[config.mk]
export PLATFORM = ihp-sg13g2
export DESIGN_NAME = fb_writer
export DESIGN_NICKNAME = d
export VERILOG_FILES = /design/src/rtl/fb_writer_pkg.sv /design/src/rtl/fb_addr_gen.sv /design/src/rtl/fb_writer.sv
export SDC_FILE = /design/constraint.sdc
export NUM_CORES = 1
export LEC_CHECK = 0
export BUFFER_PORTS_ARGS = -buffer_cell sg13g2_buf_2
export CORE_MARGIN = 35
export CORE_UTILIZATION = 40
export CTS_BUF_LIST = sg13g2_buf_8
export CTS_CLUSTER_SIZE = 5
export DETAILED_ROUTE_END_ITERATION = 16
export SLEW_MARGIN = 20
export SYNTH_ARGS = -nofsm -noshare
export SYNTH_HDL_FRONTEND = slang
export SYNTH_SLANG_ARGS = --single-unit
[constraint.sdc]
create_clock -name clock -period 1.5 [get_ports clock]
set_clock_uncertainty 0.05 [all_clocks]
set_input_delay 0.225 -clock clock [delete_from_list [all_inputs] [get_ports clock]]
set_output_delay 0.225 -clock clock [all_outputs]
set_load 0.05 [all_outputs]
[src/rtl/fb_writer_pkg.sv]
// Shared frame-buffer definitions: image geometry, buffer address width and
// the writer state encoding. The matching/feature blocks import these too.
package fb_writer_pkg;

   localparam int IMG_W_DEF = 160;
   localparam int IMG_H_DEF = 120;
   localparam int FB_ADDR_W = 15;

   typedef logic [FB_ADDR_W-1:0] fb_addr_t;

   typedef enum logic [1:0] {
      IDLE = 2'd0,
      FILL = 2'd1,
      HOLD = 2'd2
   } fb_state_t;

   // Counter width for a 0..n-1 range. It never returns 0, so a dimension
   // of 1 still gets a legal 1-bit vector.
   function automatic int cnt_width(input int n);
      return (n > 1) ? $clog2(n) : 1;
   endfunction

endpackage

[src/rtl/fb_addr_gen.sv]
// Raster position tracker for the frame writer. It holds the column, row and
// linear address of the next expected beat. The address only ever increments
// or reloads, so no multiplier is needed.
module fb_addr_gen
   import fb_writer_pkg::*;
#(
   parameter int IMG_W = IMG_W_DEF,
   parameter int IMG_H = IMG_H_DEF
)(
   input  logic     clock,
   input  logic     reset,
   input  logic     clear,      // back to the origin
   input  logic     restart,    // origin beat just written; point at position 1
   input  logic     inc,        // current position written; advance by one
   output fb_addr_t addr,
   output logic     at_origin,
   output logic     at_last
);

   localparam int COL_W = cnt_width(IMG_W);
   localparam int ROW_W = cnt_width(IMG_H);
   localparam logic [COL_W-1:0] COL_MAX = COL_W'(IMG_W - 1);
   localparam logic [ROW_W-1:0] ROW_MAX = ROW_W'(IMG_H - 1);

   logic [COL_W-1:0] col_reg, col_next;
   logic [ROW_W-1:0] row_reg, row_next;
   fb_addr_t         addr_reg, addr_next;

   // Next position: clear wins over restart, and restart wins over increment.
   always_comb begin
      col_next  = col_reg;
      row_next  = row_reg;
      addr_next = addr_reg;
      if (clear) begin
         col_next  = '0;
         row_next  = '0;
         addr_next = '0;
      end else if (restart) begin
         addr_next = fb_addr_t'(1);
         if (IMG_W == 1) begin
            col_next = '0;
            row_next = ROW_W'(1);
         end else begin
            col_next = COL_W'(1);
            row_next = '0;
         end
      end else if (inc) begin
         addr_next = addr_reg + fb_addr_t'(1);
         if (col_reg == COL_MAX) begin
            col_next = '0;
            row_next = row_reg + ROW_W'(1);
         end else begin
            col_next = col_reg + COL_W'(1);
         end
      end
   end

   // Position registers. Reset returns them to the origin at once.
   always_ff @(posedge clock or posedge reset) begin
      if (reset) begin
         col_reg  <= '0;
         row_reg  <= '0;
         addr_reg <= '0;
      end else begin
         col_reg  <= col_next;
         row_reg  <= row_next;
         addr_reg <= addr_next;
      end
   end

   assign addr      = addr_reg;
   assign at_origin = (addr_reg == '0);
   assign at_last   = (col_reg == COL_MAX) && (row_reg == ROW_MAX);

endmodule

[src/rtl/fb_writer.sv]
// Frame writer: it accepts a grey pixel stream, waits for start-of-frame and
// writes one complete frame into the external frame buffer. It then holds
// that frame, with the source stalled, until the consumer releases it.
// Every write is registered, so it is presented one cycle after its accept.
// IMG_W*IMG_H must not exceed 32768 so that every pixel has a buffer address.
module fb_writer
   import fb_writer_pkg::*;
#(
   parameter int IMG_W = IMG_W_DEF,
   parameter int IMG_H = IMG_H_DEF
)(
   input  logic                 clock,
   input  logic                 reset,
   input  logic                 pixValid,
   input  logic [7:0]           pixData,
   input  logic                 pixSof,
   output logic                 pixReady,
   input  logic                 frameRelease,
   output logic [FB_ADDR_W-1:0] FBAddr,
   output logic [7:0]           FBData,
   output logic                 FBwren,
   output logic                 frameDone,
   output logic                 sofErr
);

   // A one-pixel image finishes on its SOF beat.
   localparam bit SINGLE_PIX = (IMG_W * IMG_H == 1);

   fb_state_t state_reg, state_next;

   fb_addr_t   addr_reg, addr_next;
   logic [7:0] data_reg, data_next;
   logic       wren_reg, wren_next;
   logic       done_reg, done_next;
   logic       err_reg,  err_next;

   logic       accept;
   logic       gen_clear, gen_restart, gen_inc;
   fb_addr_t   gen_addr;
   logic       gen_at_origin, gen_at_last;

   assign pixReady = (state_reg != HOLD);
   assign accept   = pixValid && pixReady;

   fb_addr_gen #(
      .IMG_W (IMG_W),
      .IMG_H (IMG_H)
   ) u_addr_gen (
      .clock     (clock),
      .reset     (reset),
      .clear     (gen_clear),
      .restart   (gen_restart),
      .inc       (gen_inc),
      .addr      (gen_addr),
      .at_origin (gen_at_origin),
      .at_last   (gen_at_last)
   );

   // Next state, write request and counter control for each accepted beat.
   always_comb begin
      state_next  = state_reg;
      addr_next   = addr_reg;
      data_next   = data_reg;
      wren_next   = 1'b0;
      done_next   = done_reg;
      err_next    = err_reg;
      gen_clear   = 1'b0;
      gen_restart = 1'b0;
      gen_inc     = 1'b0;
      case (state_reg)
         IDLE: begin
            // Beats before the first SOF are dropped without writing.
            if (accept && pixSof) begin
               wren_next = 1'b1;
               addr_next = '0;
               data_next = pixData;
               if (SINGLE_PIX) begin
                  state_next = HOLD;
                  done_next  = 1'b1;
                  gen_clear  = 1'b1;
               end else begin
                  state_next  = FILL;
                  gen_restart = 1'b1;
               end
            end
         end
         FILL: begin
            if (accept && pixSof) begin
               // A SOF in mid-frame is flagged; the new frame restarts at 0.
               if (!gen_at_origin) begin
                  err_next = 1'b1;
               end
               wren_next = 1'b1;
               addr_next = '0;
               data_next = pixData;
               if (SINGLE_PIX) begin
                  state_next = HOLD;
                  done_next  = 1'b1;
                  gen_clear  = 1'b1;
               end else begin
                  gen_restart = 1'b1;
               end
            end else if (accept) begin
               wren_next = 1'b1;
               addr_next = gen_addr;
               data_next = pixData;
               if (gen_at_last) begin
                  // Registered together with the last write, so frameDone
                  // rises in the same cycle that write is presented.
                  state_next = HOLD;
                  done_next  = 1'b1;
                  gen_clear  = 1'b1;
               end else begin
                  gen_inc = 1'b1;
               end
            end
         end
         HOLD: begin
            if (frameRelease) begin
               state_next = IDLE;
               done_next  = 1'b0;
            end
         end
         default: begin
            state_next = IDLE;
         end
      endcase
   end

   // State register.
   always_ff @(posedge clock or posedge reset) begin
      if (reset) begin
         state_reg <= IDLE;
      end else begin
         state_reg <= state_next;
      end
   end

   // Registered write port and status flags.
   always_ff @(posedge clock or posedge reset) begin
      if (reset) begin
         addr_reg <= '0;
         data_reg <= '0;
         wren_reg <= 1'b0;
         done_reg <= 1'b0;
         err_reg  <= 1'b0;
      end else begin
         addr_reg <= addr_next;
         data_reg <= data_next;
         wren_reg <= wren_next;
         done_reg <= done_next;
         err_reg  <= err_next;
      end
   end

   assign FBAddr    = addr_reg;
   assign FBData    = data_reg;
   assign FBwren    = wren_reg;
   assign frameDone = done_reg;
   assign sofErr    = err_reg;

endmodule

==> results.yml, run 1 <==
floorplanning:
  dieArea_um2: 32580
  die_height_um: 180.5
  taps: 0
  initial_core_util_pct: 41.80
  num_rows: 28
  fp.coreArea_um2: 11680
  io_pins: 40
  die_width_um: 180.5
sta:
  relSlewSlack_pct: 87.40
  hold_viol_final: 0
  max_freq_ghz: 0.7324
  fin_crit_sh_pct: 91.03
  rsz0062_at_grt: "false"
  setup_viol: 0
  tightest_slew_ns: 0.3159
  drv_slew: 0
  fin_tns_setup_ns: 0
  final.min_clock_period_ns: 1.365
  drv_fanout: 1
yosys:
  synthesis.area_um2: 4884
  synth_top_area_share_pct: 58.18
  synth_seq_area_share_pct: 58.18
  synth.largest_area_cell: "dfrbpq_1"
  yosysMostFrequentCell: "dfrbpq_1"
  synth_cells: 260
  synthXorXnorAreaFrac_pct: 6.241
  syn_nets: 273
  synth_compound_area_share_pct: 8.458
  yosys-top-cells-count: "dfrbpq_1, inv_1, nor2_1"
  yosys.area_share.simple_pct: 19.73
  synthFlopType: "dfrbpq_1"
  synth_area_leaders: "dfrbpq_1, xor2_1, a22oi_1"
  synth_seq_cells: 58
  synth_comb_area_leader: "simple AND/OR/NAND/NOR gates"
  yosys_warnings: 1
  synth.distinct_cells: 31
  syn_area_per_cell_um2: 18.79
  synth.area.mux_share_pct: 2.972
routing:
  drc: 0
  vias: 2110
  first_pass_iters: 4
  wl_um: 9375
  vias_per_cell: 6.046
  drtIter0Drc: 72
  wire_per_inst_um: 26.86
  ant_nets: 0
pwr:
  finalPower_uw: 3762
  leakage_uw: 0.3926
  powerDensity_nw_per_um2: 639.8
  irDropWorstVdd_v: 0.01269
critical_path:
  required_ns: 1.54
  critical_path_arrival_ns: 1.41
  regToRegStartpoint: "u_addr_gen.col_reg[0]"
  path_cells: "nand4_1 -> buf_1 -> nor3_2 -> a21oi_2 -> or3_1 -> a21oi_1"
  timing.critical_path.buf_inv: 1
  start_kind: "register"
  crit_path_top_delay_cell: "dfrbpq_1"
  cp-startpoint: "u_addr_gen.col_reg[0]"
  path_max_fanout: 7
  critical_path_class: "reg2reg"
  crit_path_end_kind: "register"
  max_stage_delay_ns: 0.23
  cp_top_family: "simple AND/OR/NAND/NOR gates"
cells_and_area:
  fillers: 686
  drive_above_1_share_pct: 22.35
  final_cell_count_no_fill: 349
  fin_util_pct: 50.33
  fin_nets: 358
  diodes: 0
  synthToLayoutAreaGrowth_pct: 20.39
  stdcell_area_um2: 5880
clocking:
  cts_hold_buf: 0
  ctsLongestPathBuffers: 2
  h-tree-depth: 4
  cts.sinks: 58
  cts_buffers: 17
  cts_tree: "done"
  cts_root_buf: "buf_8"
  clk_pin_slew_ns: 0.03
  clock_latency_ns: 0.22
global_routing:
  grt_overflow: 0
  grt_max_degree: 17
  grt_pass1_vias: 2183
  groute.usage.overall_pct: 3.961
  grt_pass1_wl_um: 14530
  antenna_found_initial: 0
run_status:
  violations: "fanout limit"
  status: "finished, violations left"
placement:
  dp_cells: 324
  dp_hpwl_um: 7199
  portBuffers: 39
  routabilityCongestion: 0.4981
  placed_cell_area_um2: 5425
hold_path:
  hold_class: "in2reg"
  hold_path_startpoint: "frameRelease"
run:
  maxCapViolCount: 0
==> worst paths after layout <==
| kind | endpoint | slack [ns] | depth (start not counted) |
|---|---|---|---|
| max | u_addr_gen.row_reg[5] | 0.13 | 6 |
| max reg2reg | u_addr_gen.row_reg[5] | 0.13 | 6 |
| min reg2reg | sofErr | 0.24 | 1 |
| min | state_reg[1] | 0.11 | 2 |
| min in group asynchronous | u_addr_gen.addr[10] | 0.33 | 2 |
| max in group asynchronous | FBAddr[2] | 0.66 | 4 |
==> power breakdown <==
part	switching (uW)	internal [uW]	total (uW)
combinational	162	92.8	255
sequential	37.9	2180	2220
clock	456	833	1290
total	656	3110	3760
==> kinds of logic (layout without fill, tap and decap cells) <==
family                 Yosys count  in the layout
multiplexers                     8              8
flip-flops                      58             58
buffers and inverters           33            122
AO/OA/AOI/OAI                   41             41
AND/OR/NAND/NOR                 99             99
XOR/XNOR                        21             21
==> through the flow <==
step           setup WS [ns]  hold WS, ns
5_1_grt              0.01184      0.09976
3_5_place_dp         0.05216       0.2324
2_1_floorplan      0.0001269       0.2393
4_1_cts              0.04924      0.09306
6_report              0.1346       0.1082
3_3_place_gp         0.09423       0.2256
==> area by class of cell <==
cell class,count,area (um2),share of cell area (%)
clock buffer,17,401.0,6.819
clock inverter,6,32.66,0.5554
inverter,26,141.5,2.407
multi-input combinational,169,1833,31.16
sequential,58,2841,48.32
timing repair buffer,73,631.4,10.74
==> cells in the final DEF (no fill, tap or decap), types with 9 or more instances in the layout <==
| cell | Yosys | layout |
|---|---|---|
| nand2_1 | 13 | 13 |
| buf_8 | 1 | 18 |
| buf_1 | 5 | 28 |
| o21ai_1 | 12 | 12 |
| a22oi_1 | 16 | 16 |
| buf_2 | 0 | 43 |
| inv_1 | 26 | 32 |
| nand4_1 | 15 | 15 |
| xor2_1 | 13 | 13 |
| nor2_2 | 11 | 11 |
| a21oi_1 | 10 | 9 |
| dfrbpq_1 | 58 | 58 |
| nor2_1 | 20 | 20 |
==> repair_timing <==
action,in CTS,in global routing
gates resized for setup,0,1
setup buffers,0,2
endpoints found under the setup margin,0,12
==> per-layer routing <==
layer | share of wire, % | wire, um | vias up | track usage (%)
Metal4 | 2.8 | 260 | 0 | 0
Metal5 | 0 | 0 | - | 0
Metal1 | - | - | 1122 | -
Metal2 | 52 | 4841 | 957 | 9.267
Metal3 | 46 | 4273 | 31 | 6.817
Note: power is estimated with default switching activity, not from simulation.
==> run 2: changes to the inputs <==
--- a/config.mk
+++ b/config.mk
@@ -6,7 +6,6 @@
 export NUM_CORES = 1
 export LEC_CHECK = 0
 export BUFFER_PORTS_ARGS = -buffer_cell sg13g2_buf_2
-export CORE_MARGIN = 35
 export CORE_UTILIZATION = 40
 export CTS_BUF_LIST = sg13g2_buf_8
 export CTS_CLUSTER_SIZE = 5
==> results.yml, run 2 (synthesized netlist as in run 1, its figures left out) <==
floorplanning:
  die_height_um: 145.5
  taps: 0
  die_width_um: 145.5
  num_rows: 28
  dieArea_um2: 21170
  fp.coreArea_um2: 11630
  io_pins: 40
  initial_core_util_pct: 41.98
routing:
  vias: 2089
  wire_per_inst_um: 24.40
  wl_um: 8517
  drc: 0
  drtIter0Drc: 135
  ant_nets: 0
  first_pass_iters: 4
  vias_per_cell: 5.986
critical_path:
  crit_path_top_delay_cell: "dfrbpq_1"
  critical_path_class: "reg2reg"
  crit_top_cell: "nand4_1"
  start_kind: "register"
  cp_top_family: "simple AND/OR/NAND/NOR gates"
  crit_path_end_kind: "register"
  path_max_fanout: 5
  critical_path_arrival_ns: 1.47
  required_ns: 1.55
  path_cells: "nand4_1 -> nor4_2 -> nand4_1 -> o21ai_1 -> buf_1 -> nor2_1"
  max_stage_delay_ns: 0.22
  timing.critical_path.buf_inv: 1
cells_and_area:
  fillers: 677
  diodes: 0
  final_common_cell: "dfrbpq_1"
  stdcell_area_um2: 5875
  fin_nets: 358
  fin_util_pct: 50.50
  drive_above_1_share_pct: 22.06
  mostFrequentLayoutCells: "dfrbpq_1, buf_2, inv_1"
  synthToLayoutAreaGrowth_pct: 20.28
placement:
  dp_hpwl_um: 6515
  routabilityCongestion: 0.4746
  portBuffers: 39
  placed_cell_area_um2: 5436
sta:
  hold_viol_final: 0
  final.min_clock_period_ns: 1.413
  max_freq_ghz: 0.7076
  drv_fanout: 1
  tightest_slew_ns: 0.2942
  fin_tns_setup_ns: 0
  drv_slew: 0
  rsz0062_at_grt: "false"
  holdWs_ns: 0.1218
  fin_crit_sh_pct: 94.21
  relSlewSlack_pct: 88.27
  setup_viol: 0
global_routing:
  antenna_found_initial: 0
  groute.usage.overall_pct: 5.881
  grt_pass1_wl_um: 13820
  grt_pass1_vias: 2209
  grt_overflow: 0
  grt_max_degree: 17
clocking:
  cts_root_buf: "buf_8"
  ctsLongestPathBuffers: 2
  clk_pin_slew_ns: 0.03
  cts_hold_buf: 0
  cts_buffers: 17
  cts_tree: "done"
  clock_latency_ns: 0.22
  cts.sinks: 58
  h-tree-depth: 4
pwr:
  powerDensity_nw_per_um2: 638.2
  leakage_uw: 0.3889
  irDropWorstVdd_v: 0.004597
  finalPower_uw: 3750
run_status:
  status: "finished, violations left"
  violations: "fanout limit"
hold_path:
  hold_class: "in2reg"
run:
  maxCapViolCount: 0
[run 2: routing by layer]
| metal | up-vias | track usage (%) | routed length (um) |
|---|---|---|---|
| Metal2 | 925 | 14.69 | 4437 |
| Metal5 | - | 0 | 0 |
| Metal3 | 40 | 9.463 | 3839 |
| Metal1 | 1124 | - | - |
| Metal4 | 0 | 0 | 240 |
[run 2: cell type report]
type	count	area, um2	area share, %
Clock buffer	17	401.0	6.825
Inverter	26	141.5	2.409
Multi-Input combinational cell	169	1827	31.10
Clock inverter	6	32.66	0.5559
Timing Repair Buffer	73	631.4	10.75
Sequential cell	58	2841	48.36
[run 2: final timing paths]
| path | start | end | slack (ns) | cells after the start |
|---|---|---|---|---|
| hold reg to reg | sofErr | sofErr | 0.23 | 1 |
| setup reg to reg | u_addr_gen.col_reg[0] | u_addr_gen.addr[10] | 0.09 | 6 |
| setup / recovery | u_addr_gen.col_reg[0] | u_addr_gen.addr[10] | 0.09 | 6 |
| max in group asynchronous | reset | FBData[2] | 0.70 | 4 |
| min in group asynchronous | reset | u_addr_gen.row_reg[0] | 0.34 | 2 |
| hold / removal | frameRelease | state_reg[1] | 0.12 | 2 |
[run 2: repair_timing]
action,4_1_cts,5_1_grt
setup endpoints to repair,0,8
endpoints found under the hold margin,0,0
setup buffers,0,0
gates resized for setup,0,1
[run 2: report_power, final]
| part | switching (uW) | internal, uW | total (uW) |
|---|---|---|---|
| clock | 447 | 833 | 1280 |
| sequential | 36.6 | 2180 | 2220 |
| combinational | 160 | 91.9 | 252 |
| total | 644 | 3110 | 3750 |
[run 2: stage by stage]
step	setup slack, ns	std cells
after floorplan	0.0001269	260
after global placement	0.2016	326
after detailed placement	0.07294	326
after CTS	0.06618	349
after global routing	0.008742	349
final	0.08678	349
